$ cat src/rtl/mem_port_arb_pkg.sv
// Shared types and defaults for the single-port memory arbiter.
package mem_port_arb_pkg;

  localparam int DEF_ADDR_W     = 16;
  localparam int DEF_DATA_W     = 32;
  localparam int DEF_MAX_STREAK = 4;

  typedef enum logic [1:0] {
    RSP_IDLE = 2'd0,
    RSP_IF   = 2'd1,
    RSP_MA   = 2'd2
  } rsp_e;

endpackage

$ cat src/rtl/mem_arb_fair.sv
// Fixed-priority MA-over-IF grant with a streak limiter so fetch cannot starve.
// Grants are combinational on requests; only the streak count is registered; no grant while in reset.
module mem_arb_fair
  import mem_port_arb_pkg::*;
#(
  parameter int MAX_STREAK = DEF_MAX_STREAK
) (
  input  logic clk,
  input  logic rst_n,
  input  logic if_req,
  input  logic ma_req,
  output logic if_gnt,
  output logic ma_gnt
);

  localparam int SW = $clog2(MAX_STREAK + 1);
  localparam logic [SW-1:0] STREAK_MAX = SW'(MAX_STREAK);

  logic [SW-1:0] streak_q;
  logic [SW-1:0] streak_d;
  logic          if_turn;

  always_comb begin
    if_turn  = (streak_q == STREAK_MAX);
    ma_gnt   = rst_n & ma_req & ~(if_req & if_turn);
    if_gnt   = rst_n & if_req & ~ma_gnt;
    streak_d = streak_q;
    // Only MA wins that actually make fetch wait count toward the streak.
    if (!if_req || if_gnt) begin
      streak_d = '0;
    end else if (ma_gnt && (streak_q != STREAK_MAX)) begin
      streak_d = streak_q + 1'b1;
    end
  end

  always_ff @(posedge clk or negedge rst_n) begin
    if (!rst_n) begin
      streak_q <= '0;
    end else begin
      streak_q <= streak_d;
    end
  end

endmodule

$ cat src/rtl/mem_port_arb.sv
// Shares one synchronous single-port memory between fetch (IF) and data (MA) requesters.
// Grant same cycle, read data one cycle later; requesters hold until granted, one grant per cycle.
module mem_port_arb
  import mem_port_arb_pkg::*;
#(
  parameter int ADDR_W     = DEF_ADDR_W,
  parameter int DATA_W     = DEF_DATA_W,
  parameter int MAX_STREAK = DEF_MAX_STREAK
) (
  input  logic              iw_clk,
  input  logic              iw_rst,
  input  logic              iw_if_req,
  input  logic [ADDR_W-1:0] iw_if_addr,
  output logic              ow_if_gnt,
  output logic              ow_if_rvalid,
  output logic [DATA_W-1:0] ow_if_rdata,
  input  logic              iw_ma_req,
  input  logic              iw_ma_we,
  input  logic [ADDR_W-1:0] iw_ma_addr,
  input  logic [DATA_W-1:0] iw_ma_wdata,
  output logic              ow_ma_gnt,
  output logic              ow_ma_rvalid,
  output logic [DATA_W-1:0] ow_ma_rdata,
  input  logic              iw_flush,
  output logic              ow_mem_we,
  output logic [ADDR_W-1:0] ow_mem_addr,
  output logic [DATA_W-1:0] ow_mem_wdata,
  input  logic [DATA_W-1:0] iw_mem_rdata
);

  rsp_e rsp_q;
  rsp_e rsp_d;
  logic flushed_q;
  logic flushed_d;

  mem_arb_fair #(
    .MAX_STREAK(MAX_STREAK)
  ) u_fair (
    .clk   (iw_clk),
    .rst_n (iw_rst),
    .if_req(iw_if_req),
    .ma_req(iw_ma_req),
    .if_gnt(ow_if_gnt),
    .ma_gnt(ow_ma_gnt)
  );

  always_comb begin
    ow_mem_we    = ow_ma_gnt & iw_ma_we;
    ow_mem_addr  = '0;
    ow_mem_wdata = '0;
    if (ow_ma_gnt) begin
      ow_mem_addr  = iw_ma_addr;
      ow_mem_wdata = iw_ma_wdata;
    end else if (ow_if_gnt) begin
      ow_mem_addr  = iw_if_addr;
    end

    rsp_d = RSP_IDLE;
    if (ow_if_gnt) begin
      rsp_d = RSP_IF;
    end else if (ow_ma_gnt && !iw_ma_we) begin
      rsp_d = RSP_MA;
    end

    // A fetch granted alongside the flush belongs to the new stream and stays unmasked.
    flushed_d = iw_flush & ~ow_if_gnt;

    ow_if_rvalid = (rsp_q == RSP_IF) & ~flushed_q & ~iw_flush;
    ow_ma_rvalid = (rsp_q == RSP_MA);
    ow_if_rdata  = ow_if_rvalid ? iw_mem_rdata : '0;
    ow_ma_rdata  = ow_ma_rvalid ? iw_mem_rdata : '0;
  end

  always_ff @(posedge iw_clk or negedge iw_rst) begin
    if (!iw_rst) begin
      rsp_q     <= RSP_IDLE;
      flushed_q <= 1'b0;
    end else begin
      rsp_q     <= rsp_d;
      flushed_q <= flushed_d;
    end
  end

endmodule

$ cat config.mk
export PLATFORM = ihp-sg13g2
export DESIGN_NAME = mem_port_arb
export DESIGN_NICKNAME = d
export VERILOG_FILES = /design/src/rtl/mem_port_arb_pkg.sv /design/src/rtl/mem_arb_fair.sv /design/src/rtl/mem_port_arb.sv
export SDC_FILE = /design/constraint.sdc
export NUM_CORES = 1
export LEC_CHECK = 0
export BUFFER_PORTS_ARGS = -buffer_cell sg13g2_buf_2
export CAP_MARGIN = 20
export CELL_PAD_IN_SITES_DETAIL_PLACEMENT = 0
export CELL_PAD_IN_SITES_GLOBAL_PLACEMENT = 1
export CORE_MARGIN = 24
export CORE_UTILIZATION = 15
export DETAILED_ROUTE_END_ITERATION = 12
export GPL_TIMING_DRIVEN = 0
export HOLD_SLACK_MARGIN = 0.02
export MAX_ROUTING_LAYER = Metal4
export PLACE_DENSITY = 0.77
export SLEW_MARGIN = 20
export SYNTH_ARGS = -nofsm -noshare
export SYNTH_HDL_FRONTEND = slang
export SYNTH_SLANG_ARGS = --single-unit
$ cat constraint.sdc
create_clock -name iw_clk -period 0.9 [get_ports iw_clk]
set_input_delay 0.045 -clock iw_clk [delete_from_list [all_inputs] [get_ports iw_clk]]
set_output_delay 0.045 -clock iw_clk [all_outputs]
set_load 0.03 [all_outputs]
==> results of run 1 <==
[layer usage]
metal   up-vias  routed length (um)
Metal1     1115                   -
Metal2     1049                8120
Metal3       52                7850
Metal4        0                 415
Metal5        -                   0
[worst max-delay path, stage by stage, from the launching register on]
cell and delay (ps):
dfrbpq_2 190, nand2b_1 100, o21ai_1 90, nand3_1 90, buf_4 100, buf_16 70
buf_16 70, buf_4 70, o21ai_1 100, buf_2 150
[metrics by stage]
stage                     TNS, ps  hold WS, ps
after floorplan              -518         97.8
after global placement      -5400          169
after detailed placement   -24510          177
after CTS                  -23130         44.3
after global routing       -26560         39.6
final                      -18400         44.1
[where the power goes]
part	total, W	switching [W]	internal [W]
logic	0.000949	0.000406	0.000543
registers	0.000380	0.00000604	0.000374
clock network	0.000202	0.0000681	0.000134
total	0.00153	0.000480	0.00105
[logic make-up (layout without fill, tap and decap cells)]
family,Yosys count,in the layout,synth area share
xor+xnor,1,1,0.00732
simple gates,130,130,0.584
compound gates,23,23,0.111
flops,6,6,0.148
buf+inv,35,296,0.150
[state kept, by name, indices dropped and copies added, names as in the netlist]
signal           cells
rsp_q                2
u_fair.streak_q      3
flushed_q            1
[layout by cell type, fill, tap and decap left out, drive strengths merged]
cell         count
buf            275
and2            99
inv             20
nand2           18
o21ai           18
dfrbpq           6
nor2b            6
a22oi            3
nand2b           2
nor2             2
a21oi            2
nand3            1
nor4             1
nand4            1
xor2             1
dlygate4sd3      1
[timing repair]
action / 4_1_cts / 5_1_grt
hold buffers: 1 / 0
endpoints found under the hold margin: 1 / 0
pin swaps: 54 / 39
resized for setup: 235 / 103
setup endpoints to repair: 116 / 120
setup buffers: 30 / 6
[worst max-delay path by stage]
stage / endpoint / slack (ps)
finish: ow_mem_addr[8] / -340
global route: ow_mem_addr[8] / -430
CTS: ow_mem_addr[13] / -350
detailed placement: ow_mem_addr[13] / -470
global placement: ow_if_rdata[28] / -120
floorplan: ow_mem_addr[10] / -60
[layout make-up]
cell class	instances	share of cell area
Buffer	6	0.0187
Clock buffer	4	0.00760
Inverter	20	0.0179
Multi-Input combinational cell	154	0.216
Sequential cell	6	0.0453
Timing Repair Buffer	266	0.694
==> results.cfg, run 1 <==
[yosys]
synthTopCellsByArea = and2_1 (45%), dfrbpq_1 (15%), o21ai_1 (8.2%)
yosysWarningCount = 1
netlist_top_cells_count = and2_1 (99), inv_1 (19), nand2_1 (18), o21ai_1 (18)
yosysMostFrequentCell = and2_1
seq_area_frac_synth = 0.148
postSynthAreaPerCell_um2 = 10.2
syn-cell-area_um2 = 1980
syn_inst = 195
syn_nets = 297
synth-seq-cells = 6
netlist-cell-type-count = 20
synth_top_area_frac = 0.453
yosys.area.top_type = and2_1
synth_flop_cell = dfrbpq_1

[drt]
drcViolationCount = 0
antenna_left = 0
drtPass1Iterations = 4
viasPerCell = 4.86
drt_iter0_markers = 136
vias = 2216
wl_um = 16400
wl_per_cell_um = 35.9

[min_path]
holdPathStages = 2
hold_class = in2reg
min_to = flushed_q
hp-start = iw_flush

[clock_network]
clkTransAtPathRegs_ps = 30
root_buffer = buf_4
numCtsBuffers = 3
clk_latency_ps = 160
cts_buffer_depth = 2
h-tree-depth = 1
tritoncts = built
clock-sinks = 6

[sta]
drv_slew = 0
worstMarginPinSlew_ps = 175
drv_fanout = 0
setup_viol = 114
fmax_mhz = 805
hold_viol = 0
fin_crit_ps = 1240
setup_ws_ps = -342
final.setup_skew_ps = 1.56
relSlewSlack = 0.930
rsz0062_at_grt = yes
post-route-period-util = 1.38

[critical_path]
worst_ep_arrival_time_ps = 1200
cp_max_fo = 2
worstPathRequired_ps = 850
r2r_start = u_fair.streak_q[1]
critical_path_class = reg2out
start_kind = flip-flop
ff2ff_path_depth = 9
reg2reg_to = rsp_q[0]
startpoint = u_fair.streak_q[1]
r2r_setup_slack_ps = -110
end_kind = output pin

[grt]
grt.busiest_layer = Metal2
antenna_found_initial = 0
grt_use_metal3 = 0.120
grt.overflow.total = 0
grt_first_pass_wirelength_um = 19900
grt_pass1_vias = 2266
grt.total_usage = 0.0979
grt_use_metal2 = 0.167
grt_max_degree = 9
grt_use_metal4 = 0

[floorplanning]
io_pins = 219
dieHeight_um = 163
initial_core_util = 0.158
dieWidth_um = 163
n_tap_cell = 0
rows = 29
dieArea_um2 = 26600
coreArea_um2 = 12600

[place]
dp_hpwl_um = 11300
dp.cells = 427
placed_area_um2 = 4070
io_buffers = 218
pre_cts_slack_ps = -470
place_congestion = 0.819

[cells_and_area]
antenna_cells = 0
drive_gt1_frac = 0.658
synthToLayoutAreaGrowth_pct = 237
nFillCells = 658
multi_input_area_um2 = 1450
final_area_um2 = 6680
regArea_um2 = 303
nets = 559
fin_util = 0.532
fin_cells = 456

[power_and_ir_drop]
p_per_area_nw_per_um2 = 229
power_leakage_nw = 498
total_power_w = 0.00153
ir_drop_v = 0.00149

[outcome]
status = finished with violations
violations = setup timing

[flow_run]
drv_cap = 0
(Power assumes the default switching activity.)
==> run 2: changes to the inputs <==
--- a/config.mk
+++ b/config.mk
@@ -5,17 +5,18 @@
 export SDC_FILE = /design/constraint.sdc
 export NUM_CORES = 1
 export LEC_CHECK = 0
+export ABC_AREA = 1
 export BUFFER_PORTS_ARGS = -buffer_cell sg13g2_buf_2
 export CAP_MARGIN = 20
 export CELL_PAD_IN_SITES_DETAIL_PLACEMENT = 0
 export CELL_PAD_IN_SITES_GLOBAL_PLACEMENT = 1
 export CORE_MARGIN = 24
-export CORE_UTILIZATION = 15
+export CORE_UTILIZATION = 16
 export DETAILED_ROUTE_END_ITERATION = 12
 export GPL_TIMING_DRIVEN = 0
 export HOLD_SLACK_MARGIN = 0.02
 export MAX_ROUTING_LAYER = Metal4
-export PLACE_DENSITY = 0.77
+export PLACE_DENSITY = 0.79
 export SLEW_MARGIN = 20
 export SYNTH_ARGS = -nofsm -noshare
 export SYNTH_HDL_FRONTEND = slang
==> results.cfg, run 2 <==
[power_and_ir_drop]
p_int_w = 0.00113
total_power_w = 0.00167
p_per_area_nw_per_um2 = 242
p_sw_frac = 0.326
power_leakage_nw = 468
pwr-share-clk = 0.107
ir_drop_v = 0.00135
switching_power_w = 0.000546
seqPwrFrac = 0.227
pwr-share-comb = 0.666

[drt]
wl_um = 15500
viasPerCell = 4.66
vias = 2324
drcViolationCount = 0
wl_metal3_um = 7200
highest_layer = Metal4
drtPass1Iterations = 4
wl_metal4_um = 159
metal2_length_um = 8160
wl_per_cell_um = 31.1
antenna_left = 0
drt_iter0_markers = 114

[place]
dp_hpwl_um = 11400
placed_area_um2 = 4220
io_buffers = 218
place_congestion = 0.787

[sta]
setup_viol = 95
fmax_mhz = 932
hold_viol = 0
worstMarginPinSlew_ps = 163
fin_crit_ps = 1070
relSlewSlack = 0.935
rsz0062_at_grt = yes
final.setup_skew_ps = 0.256
drv_fanout = 0
setup_ws_ps = -173
post-route-period-util = 1.19
drv_slew = 0

[yosys]
netlist_top_cells_count = nor2_1 (69), inv_1 (38), nand2_1 (37), nor2b_1 (34), nand4_1 (16)
netlist-cell-type-count = 20
postSynthAreaPerCell_um2 = 9.17
syn_nets = 333
syn_inst = 231
yosys.area.top_type = nor2_1
yosysMostFrequentCell = nor2_1
yosysWarningCount = 1
synthTopCellsByArea = nor2_1 (24%), nor2b_1 (15%), dfrbpq_1 (14%)
syn-cell-area_um2 = 2120
synth_top_area_frac = 0.236
seq_area_frac_synth = 0.139
synth-seq-cells = 6
synth_flop_cell = dfrbpq_1

[critical_path]
critical_path_buf_inv_count = 5
r2r_setup_slack_ps = -70
worst_ep_arrival_time_ps = 1030
crit_family = buffers and inverters
start_kind = flip-flop
crit_slowest_cell = dfrbpq_2
end_kind = output pin
cpPeakStageDelay_ps = 190
worstPathRequired_ps = 850
cp_max_fo = 8
path_cells = nor2_2, nand2_2, nand2_2, buf_8, inv_4, buf_8, buf_4, nand2_1, nand2_2, buf_8
critical_path_class = reg2out

[grt]
grt_first_pass_wirelength_um = 21000
grt_pass1_vias = 2444
grt.total_usage = 0.102
antenna_found_initial = 0
grt.overflow.total = 0
grt_max_degree = 9

[floorplanning]
dieArea_um2 = 26600
dieWidth_um = 163
n_tap_cell = 0
initial_core_util = 0.169
coreArea_um2 = 12600
dieHeight_um = 163
rows = 29
io_pins = 219

[cells_and_area]
nFillCells = 677
antenna_cells = 0
nets = 603
largest_registers = u_fair.streak_q: 3 flops, rsp_q: 2 flops, flushed_q: 1 flops
synthToLayoutAreaGrowth_pct = 227
regArea_um2 = 299
final_cell_mix = buf_2 (132), buf_8 (109), nor2_2 (63)
fin_util = 0.550
drive_gt1_frac = 0.727
layout_commonest_cell = buf_2
largest_reg_flops = 3
multi_input_area_um2 = 1700
top_register = u_fair.streak_q
final_area_um2 = 6920

[clock_network]
cts_buffer_depth = 2
h-tree-depth = 1
root_buffer = buf_4
clock-sinks = 6
tritoncts = built
clk_latency_ps = 160
numCtsBuffers = 3
clkTransAtPathRegs_ps = 30

[outcome]
status = finished with violations
violations = setup timing

[min_path]
hold_class = in2reg

[flow_run]
drv_cap = 0
## run 2: repair_timing
| item | in CTS | in global routing |
|---|---|---|
| hold endpoints to repair | 1 | 0 |
| gates resized for setup | 289 | 76 |
| setup endpoints to repair | 103 | 120 |
| hold buffers | 1 | 0 |
| setup buffers | 26 | 13 |
| pin swaps | 12 | 14 |
## run 2: area by class of cell
type / instances / share of cell area
buffer: 13 / 0.0456
clock buffer: 3 / 0.00629
inverter: 40 / 0.0343
multi-input combinational: 168 / 0.246
sequential: 6 / 0.0433
timing repair buffer: 269 / 0.625
## run 2: through the flow
| step | instances | TNS (ps) | setup WS [ps] | hold WS (ps) |
|---|---|---|---|---|
| floorplan | 231 | 0 | 39.4 | 101 |
| global placement | 449 | 0 | 39.7 | 176 |
| detailed placement | 465 | -3790 | -213 | 182 |
| CTS | 495 | -8370 | -168 | 57.4 |
| global route | 499 | -14860 | -259 | 63.3 |
| finish | 499 | -8450 | -173 | 60.8 |
## run 2: cells by family after synthesis
group,synth area share
XOR/XNOR,0.0137
AND/OR/NAND/NOR,0.636
buffers and inverters,0.207
AO/OA/AOI/OAI,0.00428
flip-flops,0.139
## run 2: final timing paths
check | end | startpoint | cells after the start
worst min register to register | u_fair.streak_q[1] | u_fair.streak_q[1] | 3
max in group asynchronous | u_fair.streak_q[2] | iw_rst | 1
worst max register to register | flushed_q | u_fair.streak_q[0] | 10
worst max-delay path | ow_mem_addr[12] | u_fair.streak_q[0] | 10
min in group asynchronous | flushed_q | iw_rst | 1
worst min-delay path | flushed_q | iw_flush | 2
## run 2: power by group through the flow
stage                     combinational [W]  sequential, W  clock, W
after detailed placement           0.000675       0.000381         0
after floorplan                    0.000350       0.000380         0
after CTS                           0.00101       0.000379  0.000178
after global routing                0.00117       0.000380  0.000194
after global placement             0.000655       0.000381         0
final                               0.00111       0.000379  0.000179
## run 2: per-layer routing
layer   global-route usage  up-vias
Metal1                   -     1227
Metal2               0.182     1053
Metal3               0.120       44
Metal4                   0        0
Metal5                   -        -
==> run 3: changes to the inputs <==
--- a/config.mk
+++ b/config.mk
@@ -16,8 +16,10 @@
 export GPL_TIMING_DRIVEN = 0
 export HOLD_SLACK_MARGIN = 0.02
 export MAX_ROUTING_LAYER = Metal4
-export PLACE_DENSITY = 0.79
+export PLACE_DENSITY = 0.77
+export SKIP_LAST_GASP = 1
 export SLEW_MARGIN = 20
 export SYNTH_ARGS = -nofsm -noshare
 export SYNTH_HDL_FRONTEND = slang
+export SYNTH_HIERARCHICAL = 1
 export SYNTH_SLANG_ARGS = --single-unit
==> results.cfg, run 3 <==
[critical_path]
end_kind = output pin
r2r_setup_slack_ps = 60
startpoint = u_fair/streak_q[2]
critical_path_class = reg2out
cp_max_fo = 8
worstPathRequired_ps = 850
reg2reg_to = rsp_q[1]
start_kind = flip-flop
ff2ff_path_depth = 10
worst_ep_arrival_time_ps = 1120
r2r_start = u_fair/streak_q[2]
crit_end = ow_mem_addr[6]

[cells_and_area]
largest_registers = u_fair/streak_q: 3 flops, rsp_q: 2 flops, flushed_q: 1 flops
largest_reg_flops = 3
regArea_um2 = 299
nets = 595
drive_gt1_frac = 0.746
antenna_cells = 0
final_cell_mix = buf_2 (128), buf_8 (83), nand2_1 (49)
synthToLayoutAreaGrowth_pct = 200
fin_util = 0.495
multi_input_area_um2 = 1730
final_area_um2 = 6550
top_register = u_fair/streak_q
fin_cells = 492
nFillCells = 776
layout_commonest_cell = buf_2

[yosys]
yosysMostFrequentCell = nand2_1
syn_nets = 334
netlist-cell-type-count = 19
synth_flop_cell = dfrbpq_1
syn_inst = 232
seq_area_frac_synth = 0.135
synthTopCellsByArea = nand2_1 (24%), nor2b_1 (24%), dfrbpq_1 (13%)
postSynthAreaPerCell_um2 = 9.41
syn-cell-area_um2 = 2180
netlist_top_cells_count = nand2_1 (73), nor2b_1 (57), inv_1 (39), nand2_2 (19), nor2b_2 (9)
yosys.area.top_type = nand2_1
synth_top_area_frac = 0.243
synth-seq-cells = 6
yosysWarningCount = 4

[floorplanning]
io_pins = 219
rows = 30
dieArea_um2 = 27200
coreArea_um2 = 13200
dieWidth_um = 165
n_tap_cell = 0
dieHeight_um = 165
initial_core_util = 0.165

[power_and_ir_drop]
power_leakage_nw = 516
total_power_w = 0.00163
ir_drop_v = 0.00282
p_per_area_nw_per_um2 = 248

[clock_network]
root_buffer = buf_4
holdBufCountCts = 0
tritoncts = built
h-tree-depth = 1
numCtsBuffers = 3
clkTransAtPathRegs_ps = 30
cts_buffer_depth = 2
clock-sinks = 6
clk_latency_ps = 160

[sta]
post-route-period-util = 1.30
hold_viol = 0
fin_crit_ps = 1170
rsz0062_at_grt = yes
setup_ws_ps = -268
setup_viol = 114
worstMarginPinSlew_ps = 129
relSlewSlack = 0.948
drv_slew = 0
final.setup_skew_ps = 1.43
fmax_mhz = 856
drv_fanout = 0

[drt]
wl_per_cell_um = 31.8
viasPerCell = 4.52
drtPass1Iterations = 4
drcViolationCount = 0
antenna_left = 0
drt_iter0_markers = 111
wl_um = 15700
vias = 2225

[outcome]
status = finished with violations
violations = setup timing

[grt]
grt_max_degree = 9
grt.overflow.total = 0
grt.total_usage = 0.0899
grt_pass1_vias = 2331
grt_first_pass_wirelength_um = 19000
antenna_found_initial = 0

[place]
io_buffers = 218
dp_hpwl_um = 11700
dp.cells = 463
place_congestion = 0.768
placed_area_um2 = 4320

[min_path]
hold_class = in2reg
hp-start = iw_ma_we

[flow_run]
drv_cap = 0
==> run 3: layer usage <==
layer	up-vias	track usage	routed length, um
Metal1	1177	-	-
Metal4	0	0	128
Metal2	1014	0.151	8260
Metal5	-	-	0
Metal3	34	0.112	7270
==> run 3: report_power, final <==
| part | internal (W) | switching [W] |
|---|---|---|
| combinational | 0.000602 | 0.000444 |
| clock | 0.000134 | 0.0000666 |
| sequential | 0.000375 | 0.00000411 |
| total | 0.00111 | 0.000514 |
==> run 3: timing repair <==
action / CTS / global route
gates cloned: 0 / 0
resized for setup: 162 / 130
pin swaps: 4 / 3
setup buffers: 21 / 9
endpoints found under the setup margin: 98 / 109
==> run 3: stage by stage <==
step,hold slack (ps),setup WS [ps],setup TNS [ps]
floorplan,103,-121,-2630
global placement,195,-249,-6350
detailed placement,196,-598,-17750
CTS,27.0,-286,-11970
global route,23.8,-361,-21770
finish,24.0,-268,-13080
==> run 3: cell families after synthesis <==
group | count (synthesis) | synth area share
buffers and inverters | 55 | 0.176
AND/OR/NAND/NOR | 169 | 0.676
flip-flops | 6 | 0.135
XOR/XNOR | 2 | 0.0133
==> run 3: worst min-delay path by stage <==
stage                           to  slack, ps  cells past startpoint
after global placement    rsp_q[1]        190                      2
after global routing      rsp_q[1]         20                      2
after floorplan           rsp_q[1]        100                      1
after CTS                 rsp_q[1]         30                      2
final                     rsp_q[1]         20                      2
after detailed placement  rsp_q[1]        200                      2
==> run 3: cell type report <==
class	count	area share
inverters	42	0.0407
flip-flops and latches	6	0.0457
repair buffers	258	0.597
plain buffers	11	0.0441
clock buffers	4	0.00776
multi-input cells	171	0.265
==> run 3: critical path, stage by stage, from the launching register on <==
cell and delay (ps):
dfrbpq_2 190, nand2_2 50, inv_2 30, nand2_2 40, nand2_2 40, nand2_2 60, nor2b_2 80, inv_2 40
nor2_2 100, buf_8 110, buf_16 70, nand2_2 40, nand2_2 40, buf_8 80
